### config.mk
export PLATFORM = ihp-sg13g2
export DESIGN_NAME = btn_pulse_gen
export DESIGN_NICKNAME = d
export VERILOG_FILES = /design/src/rtl/cpu_io_pkg.sv /design/src/rtl/sync_2ff.sv /design/src/rtl/btn_pulse_gen.sv
export SDC_FILE = /design/constraint.sdc
export NUM_CORES = 1
export LEC_CHECK = 0
export ABC_AREA = 1
export BUFFER_PORTS_ARGS = -buffer_cell sg13g2_buf_2
export CAP_MARGIN = 20
export CORE_MARGIN = 17
export CORE_UTILIZATION = 60
export CTS_CLUSTER_SIZE = 7
export DETAILED_ROUTE_END_ITERATION = 8
export PLACE_DENSITY_LB_ADDON = 0.25
export SYNTH_ARGS = -nofsm -noshare
export SYNTH_HDL_FRONTEND = slang
export SYNTH_SLANG_ARGS = --single-unit
export TNS_END_PERCENT = 20
### constraint.sdc
create_clock -name CLK_100mhz -period 1.85 [get_ports CLK_100mhz]
set_input_delay 0.37 -clock CLK_100mhz [delete_from_list [all_inputs] [get_ports CLK_100mhz]]
set_output_delay 0.37 -clock CLK_100mhz [all_outputs]
set_load 0.1 [all_outputs]
### src/rtl/cpu_io_pkg.sv
// rtl/cpu_io_pkg.sv - shared types and default timing constants for the CPU front-panel I/O blocks
package cpu_io_pkg;

    typedef enum logic [1:0] {
        IDLE      = 2'd0,
        PRESS_CHK = 2'd1,
        HELD      = 2'd2,
        REL_CHK   = 2'd3
    } btn_state_e;

    // 10 ms of stable level at 100 MHz before a change is accepted
    localparam int unsigned BTN_DEBOUNCE_N_DEFAULT = 32'd1000000;
    // 0.5 s auto-repeat period at 100 MHz
    localparam int unsigned BTN_REPEAT_N_DEFAULT   = 32'd50000000;

endpackage

### src/rtl/sync_2ff.sv
// rtl/sync_2ff.sv - two-flop synchronizer for asynchronous inputs
module sync_2ff #(
    parameter int unsigned WIDTH = 1
) (
    input  logic             clk_i,
    input  logic             rst_ni,
    input  logic [WIDTH-1:0] d_i,
    output logic [WIDTH-1:0] q_o
);

    logic [WIDTH-1:0] meta_q;
    logic [WIDTH-1:0] sync_q;

    // First flop may go metastable; second flop gives it a full cycle to settle
    always_ff @(posedge clk_i) begin
        if (!rst_ni) begin
            meta_q <= '0;
            sync_q <= '0;
        end else begin
            meta_q <= d_i;
            sync_q <= meta_q;
        end
    end

    assign q_o = sync_q;

endmodule

### src/rtl/btn_pulse_gen.sv
// rtl/btn_pulse_gen.sv - debounced push-button to single-step strobe; BTN_AUTO_REPEAT_EN adds hold-to-repeat
module btn_pulse_gen
    import cpu_io_pkg::*;
#(
    parameter int unsigned DEBOUNCE_N = BTN_DEBOUNCE_N_DEFAULT,
    parameter int unsigned REPEAT_N   = BTN_REPEAT_N_DEFAULT
) (
    input  logic        CLK_100mhz,
    input  logic        rst_n,
    input  logic        btn_in,
    output logic        btn_level,
    output logic        step_pulse,
    output logic [15:0] press_cnt
);

    localparam logic [31:0] DB_LAST = 32'(DEBOUNCE_N - 32'd1);

    btn_state_e  state_q, state_d;
    logic [31:0] db_cnt_q, db_cnt_d;
    logic        step_q, step_d;
    logic [15:0] press_cnt_q, press_cnt_d;
    logic        press_accept;
    logic        btn_sync;

    sync_2ff #(
        .WIDTH (1)
    ) u_sync (
        .clk_i  (CLK_100mhz),
        .rst_ni (rst_n),
        .d_i    (btn_in),
        .q_o    (btn_sync)
    );

    // Debounce FSM: a level change is accepted only after DEBOUNCE_N stable cycles
    always_comb begin
        state_d      = state_q;
        db_cnt_d     = db_cnt_q;
        press_accept = 1'b0;
        case (state_q)
            IDLE: begin
                if (btn_sync) begin
                    state_d  = PRESS_CHK;
                    db_cnt_d = '0;
                end
            end
            PRESS_CHK: begin
                if (!btn_sync) begin
                    state_d = IDLE;
                end else if (db_cnt_q == DB_LAST) begin
                    state_d      = HELD;
                    press_accept = 1'b1;
                end else begin
                    db_cnt_d = db_cnt_q + 32'd1;
                end
            end
            HELD: begin
                if (!btn_sync) begin
                    state_d  = REL_CHK;
                    db_cnt_d = '0;
                end
            end
            REL_CHK: begin
                if (btn_sync) begin
                    state_d = HELD;
                end else if (db_cnt_q == DB_LAST) begin
                    state_d = IDLE;
                end else begin
                    db_cnt_d = db_cnt_q + 32'd1;
                end
            end
            default: begin
                state_d = IDLE;
            end
        endcase
    end

`ifdef BTN_AUTO_REPEAT_EN
    localparam logic [31:0] RP_LAST = 32'(REPEAT_N - 32'd1);

    logic [31:0] rep_cnt_q, rep_cnt_d;
    logic        rep_fire;

    // Repeat timer runs while the button is considered down; a release glitch keeps its phase
    always_comb begin
        rep_cnt_d = rep_cnt_q;
        rep_fire  = 1'b0;
        if (press_accept || (state_d == IDLE)) begin
            rep_cnt_d = '0;
        end else if ((state_q == HELD) || (state_q == REL_CHK)) begin
            if (rep_cnt_q == RP_LAST) begin
                rep_fire  = 1'b1;
                rep_cnt_d = '0;
            end else begin
                rep_cnt_d = rep_cnt_q + 32'd1;
            end
        end
    end

    // Repeat timer register
    always_ff @(posedge CLK_100mhz) begin
        if (!rst_n) begin
            rep_cnt_q <= '0;
        end else begin
            rep_cnt_q <= rep_cnt_d;
        end
    end

    assign step_d = press_accept | rep_fire;
`else
    logic unused_repeat_n;
    assign unused_repeat_n = ^REPEAT_N;

    assign step_d = press_accept;
`endif

    assign press_cnt_d = step_d ? (press_cnt_q + 16'd1) : press_cnt_q;

    // State, debounce counter, registered strobe and wrapping strobe count
    always_ff @(posedge CLK_100mhz) begin
        if (!rst_n) begin
            state_q     <= IDLE;
            db_cnt_q    <= '0;
            step_q      <= 1'b0;
            press_cnt_q <= '0;
        end else begin
            state_q     <= state_d;
            db_cnt_q    <= db_cnt_d;
            step_q      <= step_d;
            press_cnt_q <= press_cnt_d;
        end
    end

    assign btn_level  = (state_q == HELD) || (state_q == REL_CHK);
    assign step_pulse = step_q;
    assign press_cnt  = press_cnt_q;

endmodule

Word-level counts from Yosys, hierarchy flattened
Index checks and enable logic that the tools add are counted.

word-level totals
  logic and storage cells = 38
  input bits = 3
  output and inout bits = 18
  register bits = 53

operators by class
  add/subtract/negate cells = 2
  reduce and logical (&&, ||, !) cells = 4
  equal/unequal tests = 10
  mux-type cells = 16

operators by type and width
  kind                     count
  $mux W32                 5
  $pmux W32 S4             1
  $add A32 B1 Y32 const B  1
  $eq A32 B20 Y1 const B   1
  $add A16 B1 Y16 const B  1
  $mux W2                  6
  $pmux W2 S4              1
  $reduce_and A4 Y1        2
  $eq A2 B2 Y1 const B     2
  $ne A2 B1 Y1 const B     2
  $ne A2 B2 Y1 const B     2
  $mux W1                  3
  $ne A3 B2 Y1 const B     1
  $ne A3 B3 Y1 const B     1
  $eq A2 B1 Y1 const B     1
  $logic_not A2 Y1         1
  $logic_or A1 B1 Y1       1

Longest topological paths before layout
Gate-level depths: netlist of run 1.

  depth in word-level cells = 4
  gate-level depth with buffers = 13
  mapped depth without buffers = 13

Cells and area by module
A second synthesis of run 1 with hierarchy kept.

unflattened totals
  cell total of the unflattened synthesis = 362
  area total of the unflattened synthesis = 5201.9 um2

by module, submodules not included
  module         times used  sequential area each (um2)  area each (um2)  cells each
  btn_pulse_gen  1           2498.4                      5062.2           355
  sync_2ff       1           98.0                        139.7            7

Least setup slack after synthesis of run 1
OpenSTA, ideal clock, no wires.

  path kind = register to register
  start point = reg press_cnt_q[0], in the netlist press_cnt[0]
  end point = reg press_cnt_q[14], in the netlist press_cnt[14]
  setup slack = 23 ps
  clock period less this slack = 1827 ps
  stages on the path, launching flop included = 10
  required time = 1724 ps
  path buffers = 0
  library setup time = 126 ps
  arrival = 1700 ps
  path through = dfrbpq_1 -> nand2_1 -> nor3_1 -> nand4_1 -> nor3_2 -> nand4_1 -> nor3_1 -> xor2_1 -> nand2_1 -> a21oi_1

between the ends
  word-level cells in the longest chain between the ends = 1

ends and longest elaborated chain
  item                    RTL line              text
  from (decl)             btn_pulse_gen.sv:21   logic [15:0] press_cnt_q, press_cnt_d;
  from (signal assigned)  btn_pulse_gen.sv:129  press_cnt_q <= press_cnt_d;
  $add A16 B1 Y16         btn_pulse_gen.sv:116  assign press_cnt_d = step_d ? (press_cnt_q + 16'd1) : press_cnt_q;

Every way passes these cells.
A chain may end at the register's enable or synchronous reset.

Worst setup path after layout of run 1
  start point = reg db_cnt_q[1]
  end point = reg db_cnt_q[18]

between the ends
  word-level cells in the longest chain between the ends = 4
  elaborated cells on any way between the ends = 6
  classes of those cells = 1 x add/sub; 1 x eq/ne; 4 x mux

ends and longest elaborated chain
  item                                                      RTL line                                  text
  from (decl)                                               btn_pulse_gen.sv:19                       logic [31:0] db_cnt_q, db_cnt_d;
  from (signal assigned)                                    btn_pulse_gen.sv:127                      db_cnt_q <= db_cnt_d;
  $add A32 B1 Y32 / $eq A32 B20 Y1 (equally long branches)  n/a
  $mux W32 (*)                                              btn_pulse_gen.sv:49, btn_pulse_gen.sv:65
  $mux W32 (on tied branches)                               btn_pulse_gen.sv:63, btn_pulse_gen.sv:47
  $pmux W32 S4 (*)                                          btn_pulse_gen.sv:39                       case (state_q)

Every way passes the cells marked *; elsewhere a longest branch is shown, timed or not. The select of a mux whose other input is x is not followed.

==> impl_metrics.yaml, run 1 <==
outcome:
  status: "finished, final reports clean"
route:
  drtIter0Drc: 189
  wl_metal3_um: 3451
  firstDrtPassIters: 4
  drtAntennaViolNets: 0
  routedWlPerCell_um: 19.06
  metal2_length_um: 4770
  drt_wl_total_um: 8712
  drcViolationCount: 0
  wl_metal4_um: 477
  viasPerCell: 5.582
  vias: 2551
setup_path:
  crit_fanout: 7
  start_kind: "register"
  cp-end-kind: "register"
  crit_required_ns: 1.97
  arrival_ns: 1.88
  ff2ff_setup_slack_ns: 0.1
  critPathKind: "reg2reg"
floorplan:
  dieArea_um2: 15990
  die_y_um: 126.4
  ios: 21
  chipWidth_um: 126.4
  core_area_um2: 8012
  placementRows: 23
  start_util: 0.6399
  nWellTaps: 0
cts:
  clock-sinks: 53
  cts_buffers: 9
  cts_tree: "done"
  cts.path.max_buffers: 2
  cts_hold_buf: 0
  cts_root_buffer: "buf_4"
  clkTransAtPathRegs_ns: 0.05
  htreeDepth: 3
  clk_latency_ns: 0.23
synthesis:
  yosysTopAreaCellShare: 0.5064
  synth_ff_type: "dfrbpq_1"
  yosys-top-cells-area: "dfrbpq_1, nand2_1, nor2_1"
  synth.most_common_cell: "nand2_1"
  yosysSeqAreaShare: 0.5064
  synth_seq_cells: 53
  syn_inst: 355
  yosys-top-cells-count: "nand2_1, dfrbpq_1, inv_1"
  yosysTopAreaCell: "dfrbpq_1"
  syn_area_per_cell_um2: 14.44
  synth_cell_types: 27
  syn_area_um2: 5127
  yosysWarnings: 1
timing:
  finalCriticalPeriod_ns: 1.752
  rsz0062_at_grt: "yes"
  max_slew.worst_pin.slew_ns: 0.2821
  hold_violations: 0
  slew_violations: 0
  setup_ws_ns: 0.09799
  max_freq_mhz: 570.8
  period_share: 0.9470
  max_slew_margin: 0.8875
  clock_skew_ns: 0.005294
  setup-violations-final: 0
  drv_fanout: 0
placed_design:
  gp_congestion: 0.4672
  post-place-ws_ns: 0.07795
  dp_cells: 435
  io_buffers: 20
  post-dp-hpwl_um: 6640
global_routing:
  grt_usage: 0.07839
  grt-ovfl-total: 0
  antenna_found_initial: 0
  grt_pass1_vias: 2470
  grt_pass1_wl_um: 14220
  grt_max_degree: 9
power:
  power_mw: 2.013
  power_frac_clock: 0.211
  peakVddDrop_v: 0.003050
  p_int_mw: 1.737
  pwr-share-seq: 0.769
  power.density_nw_per_um2: 336.7
  power.leakage_nw: 147.7
  comb_power_share: 0.021
  power.switching_mw: 0.2750
  switching_share: 0.1367
worst_hold_path:
  hp-class: "reg2reg"
layout:
  drive_gt1_frac: 0.1094
  nNetsFinal: 459
  n_fill_cell: 380
  diodes: 0
  area_growth_pct: 16.56
  stdcell_count: 457
flow_run:
  max_cap_violations: 0
[layer usage]
metal   part of all wire  GRT usage
Metal4             0.055   0.003846
Metal3              0.40     0.1142
Metal5            0.0014          0
Metal2              0.55     0.2071
[stage by stage]
step / instance area, um^2 / hold slack (ns) / utilization / TNS (ns)
final: 5977 / 0.2690 / 0.7459 / 0
after global routing: 5977 / 0.2679 / 0.7459 / -0.3603
after CTS: 5890 / 0.2738 / 0.7351 / 0
after detailed placement: 5743 / 0.2598 / 0.7167 / 0
after global placement: 5743 / 0.2533 / 0.7167 / 0
after floorplan: 5505 / 0.2388 / - / 0
[cell families after synthesis]
logic type             synth area share
buffers and inverters           0.06369
XOR/XNOR                        0.02548
AND/OR/NAND/NOR                  0.3287
other                          0.001415
AO/OA/AOI/OAI                   0.07430
flip-flops                       0.5064
[layout make-up]
| cell class | count | area, um^2 | area share |
|---|---|---|---|
| Tie cell | 53 | 384.7 | 0.06436 |
| Sequential cell | 53 | 2596 | 0.4344 |
| Clock inverter | 3 | 16.33 | 0.002732 |
| Clock buffer | 9 | 130.6 | 0.02186 |
| Timing Repair Buffer | 45 | 368.3 | 0.06163 |
| Multi-Input combinational cell | 244 | 2208 | 0.3695 |
| Inverter | 50 | 272.2 | 0.04554 |
[power by group through the flow]
| stage | logic (mW) | registers [mW] | clock network (mW) |
|---|---|---|---|
| finish | 0.0416 | 1.55 | 0.424 |
| CTS | 0.0394 | 1.55 | 0.440 |
| detailed placement | 0.0394 | 1.57 | 0 |
| global placement | 0.0383 | 1.57 | 0 |
| floorplan | 0.0277 | 1.57 | 0 |
| global route | 0.0479 | 1.54 | 0.482 |
[critical path: stages (launching register included)]
cell	delay (ns)
dfrbpq_1	0.21
nand3_1	0.16
nor3_2	0.19
nand2_1	0.16
nor3_2	0.16
nand3_1	0.18
nor2_2	0.12
nand3_1	0.13
nor2_2	0.15
nand2_1	0.08
nand2_1	0.04
nor2_1	0.04
[worst paths after layout]
path | start | end | depth (start not counted)
max | db_cnt_q[1] | db_cnt_q[18] | 11
min | u_sync.meta_q | u_sync.q_o | 2
min reg2reg | u_sync.meta_q | u_sync.q_o | 2
max reg2reg | db_cnt_q[1] | db_cnt_q[18] | 11
[repair_timing]
action,CTS,global route
resized for setup,0,3
setup buffers,0,10
setup endpoints to repair,0,10
[layout by cell type (no fill, tap or decap), drive strengths merged]
master,synthesis,final
nor2,48,48
a22oi,1,1
and2,2,2
xor2,3,3
a21oi,25,25
inv,50,53
nor2b,6,6
nand2,73,73
nand2b,3,3
nand4,9,9
o21ai,4,4
buf,7,54
xnor2,6,6
a221oi,7,7
nor3,32,32
nor4,6,6
dfrbpq,53,53
tiehi,1,53
nand3,19,19
[flip-flops by register name, indices dropped and copies added (netlist names)]
| signal | flops |
|---|---|
| db_cnt_q | 32 |
| press_cnt | 16 |
| state_q | 2 |
| step_pulse | 1 |
| u_sync.meta_q | 1 |
| u_sync.q_o | 1 |
(Power assumes the default switching activity.)
==> run 2: changes to the inputs <==
- clock period: 1.85 -> 1.8 ns (I/O delays scaled with it)
==> run 2 against run 1 <==
  * Cell count increased by 0.22%
  * Critical path type unchanged
  * Sequential share of layout area fell by 0.058 points
  * Total power up 4.6%
  * Non-clock buffer count is 3 lower
  * Largest power group unchanged
==> impl_metrics.yaml, run 2 (same netlist as run 1, synthesis figures left out) <==
route:
  viasPerCell: 5.454
  vias: 2498
  drt_wl_total_um: 8371
  drtAntennaViolNets: 0
  drtIter0Drc: 129
  routedWlPerCell_um: 18.28
  drcViolationCount: 0
  firstDrtPassIters: 4
timing:
  rsz0062_at_grt: "yes"
  hold_violations: 0
  period_share: 0.9073
  max_slew_margin: 0.8730
  slew_violations: 0
  max_slew.worst_pin.slew_ns: 0.3184
  drv_fanout: 0
  tns_ns: 0
  finalCriticalPeriod_ns: 1.633
  setup-violations-final: 0
  setup_ws_ns: 0.1669
  max_freq_mhz: 612.3
  clock_skew_ns: 0.01023
layout:
  drive_gt1_frac: 0.1092
  diodes: 0
  nNetsFinal: 456
  final_common_cell: "nand2_1"
  largest_register_ff_count: 32
  regMostFlops: "db_cnt_q"
  final_cell_mix: "nand2_1, inv_1, tiehi"
  area_growth_pct: 16.88
  n_fill_cell: 370
  final_util: 0.7480
setup_path:
  crit_required_ns: 1.91
  worst_path_most_repeated_cell: "nand3_1"
  crit_fanout: 4
  worstSetupPathDepth: 11
  crit_slowest_cell: "dfrbpq_1"
  cpPeakStageDelay_ns: 0.20
  start_kind: "register"
  critPathKind: "reg2reg"
  cp-end-kind: "register"
  path_delay_family: "simple AND/OR/NAND/NOR gates"
  arrival_ns: 1.74
  reg2reg_depth: 11
  crit_chain: "nand3_1 > nor3_2 > buf_1 > nand3_1 > nor4_2 > nand3_1 > nor2_2 > nand2_2 > nand2b_2 > nand3_1 > a21oi_1"
  path_buf_inv: 1
global_routing:
  antenna_found_initial: 0
  grt-ovfl-total: 0
  grt_util_metal4: 0
  metal3_usage: 0.1113
  grt_usage: 0.07485
  grt_pass1_vias: 2409
  grt_max_degree: 9
  gr-usage-metal2: 0.1985
  grt_pass1_wl_um: 13750
  busiest_layer: "Metal2"
placed_design:
  post-dp-hpwl_um: 6450
  gp_congestion: 0.4718
  post-place-ws_ns: -0.01859
  io_buffers: 20
floorplan:
  chipWidth_um: 126.4
  die_y_um: 126.4
  start_util: 0.6399
  placementRows: 23
  nWellTaps: 0
  ios: 21
  core_area_um2: 8012
  dieArea_um2: 15990
worst_hold_path:
  hp-class: "reg2reg"
  holdPathStages: 2
cts:
  cts_hold_buf: 0
  htreeDepth: 3
  cts.path.max_buffers: 2
  cts_tree: "done"
  clock-sinks: 53
  clkTransAtPathRegs_ns: 0.05
  clk_latency_ns: 0.24
  cts_root_buffer: "buf_4"
  cts_buffers: 9
power:
  peakVddDrop_v: 0.003237
  power.density_nw_per_um2: 351.4
  power.leakage_nw: 148.0
outcome:
  status: "finished, final reports clean"
flow_run:
  max_cap_violations: 0
==> run 2: cell types whose count changed in the layout (fill, tap and decap cells not counted), sizes merged <==
| cell | change |
|---|---|
| buf | +1 |
==> run 2: worst min-delay path, stage by stage (launching register included) <==
cell and delay [ns]:
dfrbpq_1 0.17, nand2_1 0.04, inv_1 0.02
==> run 2: report_power, final <==
group,switching (mW),total [mW],internal [mW]
registers,0.00105,1.59,1.59
clock network,0.260,0.475,0.214
logic,0.0346,0.0420,0.00735
==> run 2: through the flow <==
stage          hold WS, ns  area, um^2  total power [mW]  instances
2_1_floorplan       0.2388        5509             1.641        407
3_3_place_gp        0.2444        5752             1.652        436
3_5_place_dp        0.2481        5752             1.653        436
4_1_cts             0.2613        5942             2.118        453
5_1_grt             0.2452        5993             2.167        458
6_report            0.2610        5993             2.106        458
==> run 2: worst paths after layout <==
path	from	end	slack, ns
worst max-delay path	db_cnt_q[1]	db_cnt_q[30]	0.17
worst min-delay path	u_sync.meta_q	u_sync.q_o	0.26
worst max register to register	db_cnt_q[1]	db_cnt_q[30]	0.17
worst min register to register	u_sync.meta_q	u_sync.q_o	0.26
==> run 2: layer usage <==
metal   vias to the layer above  routed length [um]
Metal5                        -                  27
Metal4                        2                 216
Metal3                       53                3373
Metal2                     1093                4753
Metal1                     1350                   -
==> run 2: what timing repair did <==
action                                  4_1_cts  5_1_grt
gates resized for setup                       0        2
endpoints found under the setup margin        2        9
setup buffers                                 1        5
hold endpoints to repair                      0        0
pin swaps                                     1        4
==> run 2: area by class of cell <==
cell class | instances | area (um^2) | area share
flip-flops and latches | 53 | 2600 | 0.4338
tie cells | 53 | 384.7 | 0.06418
multi-input cells | 244 | 2212 | 0.3691
clock inverters | 3 | 16.33 | 0.002725
inverters | 50 | 272.2 | 0.04541
clock buffers | 13 | 159.7 | 0.02664
repair buffers | 42 | 348.4 | 0.05813
==> run 3: changes to the inputs <==
- BUFFER_PORTS_ARGS: -buffer_cell sg13g2_buf_2 -> -buffer_cell sg13g2_buf_4
==> run 3 against run 2 <==
  * Register-to-register slack got worse by 0.06 ns
  * Non-clock buffer count did not move
  * Via count fell by 0.36%
  * Worst setup slack got worse by 0.057 ns
  * Sequential cell count did not move
  * Sequential power barely moved
  * First-iteration DRC count rose by 26%
  * Critical path type unchanged
  * Largest cell class unchanged
==> impl_metrics.yaml, run 3 (same netlist as run 1, synthesis figures left out) <==
placed_design:
  gp_congestion: 0.4711
  post-dp-hpwl_um: 6568
  place_area_um2: 5868
  dp_cells: 437
  post-place-ws_ns: 0.04965
  io_buffers: 20
global_routing:
  grt-ovfl-total: 0
  antenna_found_initial: 0
  grt_pass1_vias: 2520
  grt_usage: 0.07633
  grt_max_degree: 9
  grt_pass1_wl_um: 14070
setup_path:
  arrival_ns: 1.80
  r2r-start: "db_cnt_q[17]"
  crit_fanout: 5
  crit_chain: "nand2_1 > nor2b_2 > inv_1 > nor3_1 > nor2b_2 > nand3_1 > nor3_2 > and2_2 > nand2_2 > nor3_1 > nor3_2"
  cpPeakStageDelay_ns: 0.22
  cp-end-kind: "register"
  critPathKind: "reg2reg"
  crit_slowest_cell: "dfrbpq_1"
  crit_path_start: "db_cnt_q[17]"
  crit_required_ns: 1.91
  start_kind: "register"
cts:
  cts_buffers: 9
  cts_root_buffer: "buf_4"
  clk_latency_ns: 0.24
  cts_tree: "done"
  cts.path.max_buffers: 2
  clkTransAtPathRegs_ns: 0.05
  htreeDepth: 3
  clock-sinks: 53
  cts_hold_buf: 0
worst_hold_path:
  hold_path.startpoint: "u_sync.meta_q"
  hp-class: "reg2reg"
layout:
  regMostFlops: "db_cnt_q"
  area_growth_pct: 18.65
  stdcell_count: 458
  nNetsFinal: 456
  final_util: 0.7593
  diodes: 0
  final_cell_mix: "nand2_1, inv_1, tiehi"
  final_area_um2: 6084
  drive_gt1_frac: 0.1070
  n_fill_cell: 366
  largest_register_ff_count: 32
  final_common_cell: "nand2_1"
outcome:
  status: "finished, final reports clean"
floorplan:
  die_y_um: 126.4
  ios: 21
  start_util: 0.6399
  core_area_um2: 8012
  chipWidth_um: 126.4
  dieArea_um2: 15990
  placementRows: 23
  nWellTaps: 0
timing:
  whs_ns: 0.2571
  max_slew_margin: 0.8683
  rsz0062_at_grt: "yes"
  drv_fanout: 0
  period_share: 0.9392
  max_slew.worst_pin.slew_ns: 0.3302
  tns_ns: 0
  setup_ws_ns: 0.1094
  setup-violations-final: 0
  clock_skew_ns: 0.008577
  hold_violations: 0
  finalCriticalPeriod_ns: 1.691
  max_freq_mhz: 591.5
  slew_violations: 0
route:
  wl_metal4_um: 303
  firstDrtPassIters: 4
  routedWlPerCell_um: 18.28
  vias: 2489
  drtAntennaViolNets: 0
  drtIter0Drc: 162
  drt_wl_total_um: 8371
  viasPerCell: 5.434
  metal2_length_um: 4657
  drcViolationCount: 0
  wl_metal3_um: 3410
power:
  power.density_nw_per_um2: 345.9
  power_mw: 2.105
  power.leakage_nw: 143.4
  peakVddDrop_v: 0.005285
flow_run:
  max_cap_violations: 0
-- run 3: final timing paths --
kind,endpoint,slack [ns],cells after the start
setup / recovery,press_cnt[6],0.11,11
hold / removal,u_sync.q_o,0.26,2
setup reg to reg,press_cnt[6],0.11,11
hold reg to reg,u_sync.q_o,0.26,2
-- run 3: critical path, delay by kind of cell, from the launching register on --
| family | cells | cell delay, ns |
|---|---|---|
| DFF | 1 | 0.22 |
| buffers and inverters | 1 | 0.06 |
| and+or+nand+nor | 10 | 1.30 |
-- run 3: layout make-up --
class / instances / area (um^2) / share of cell area
Clock buffer: 13 / 159.7 / 0.02625
Clock inverter: 3 / 16.33 / 0.002684
Inverter: 50 / 272.2 / 0.04474
Multi-Input combinational cell: 244 / 2199 / 0.3615
Sequential cell: 53 / 2600 / 0.4274
Tie cell: 53 / 384.7 / 0.06323
Timing Repair Buffer: 42 / 451.8 / 0.07426
-- run 3: timing repair --
item / in CTS / in global routing
resized for setup: 0 / 2
setup buffers: 0 / 5
endpoints found under the setup margin: 0 / 10
-- run 3: power breakdown --
part / internal, mW / total, mW / switching, mW
clock network: 0.214 / 0.473 / 0.259
logic: 0.00869 / 0.0424 / 0.0337
registers: 1.59 / 1.59 / 0.00101
-- run 3: per-layer routing --
layer   vias up  global-route usage  share of wire
Metal1     1350                   -              -
Metal2     1076              0.2015           0.56
Metal3       63              0.1126           0.41
Metal4        0            0.002071          0.036
Metal5        -                   0              0
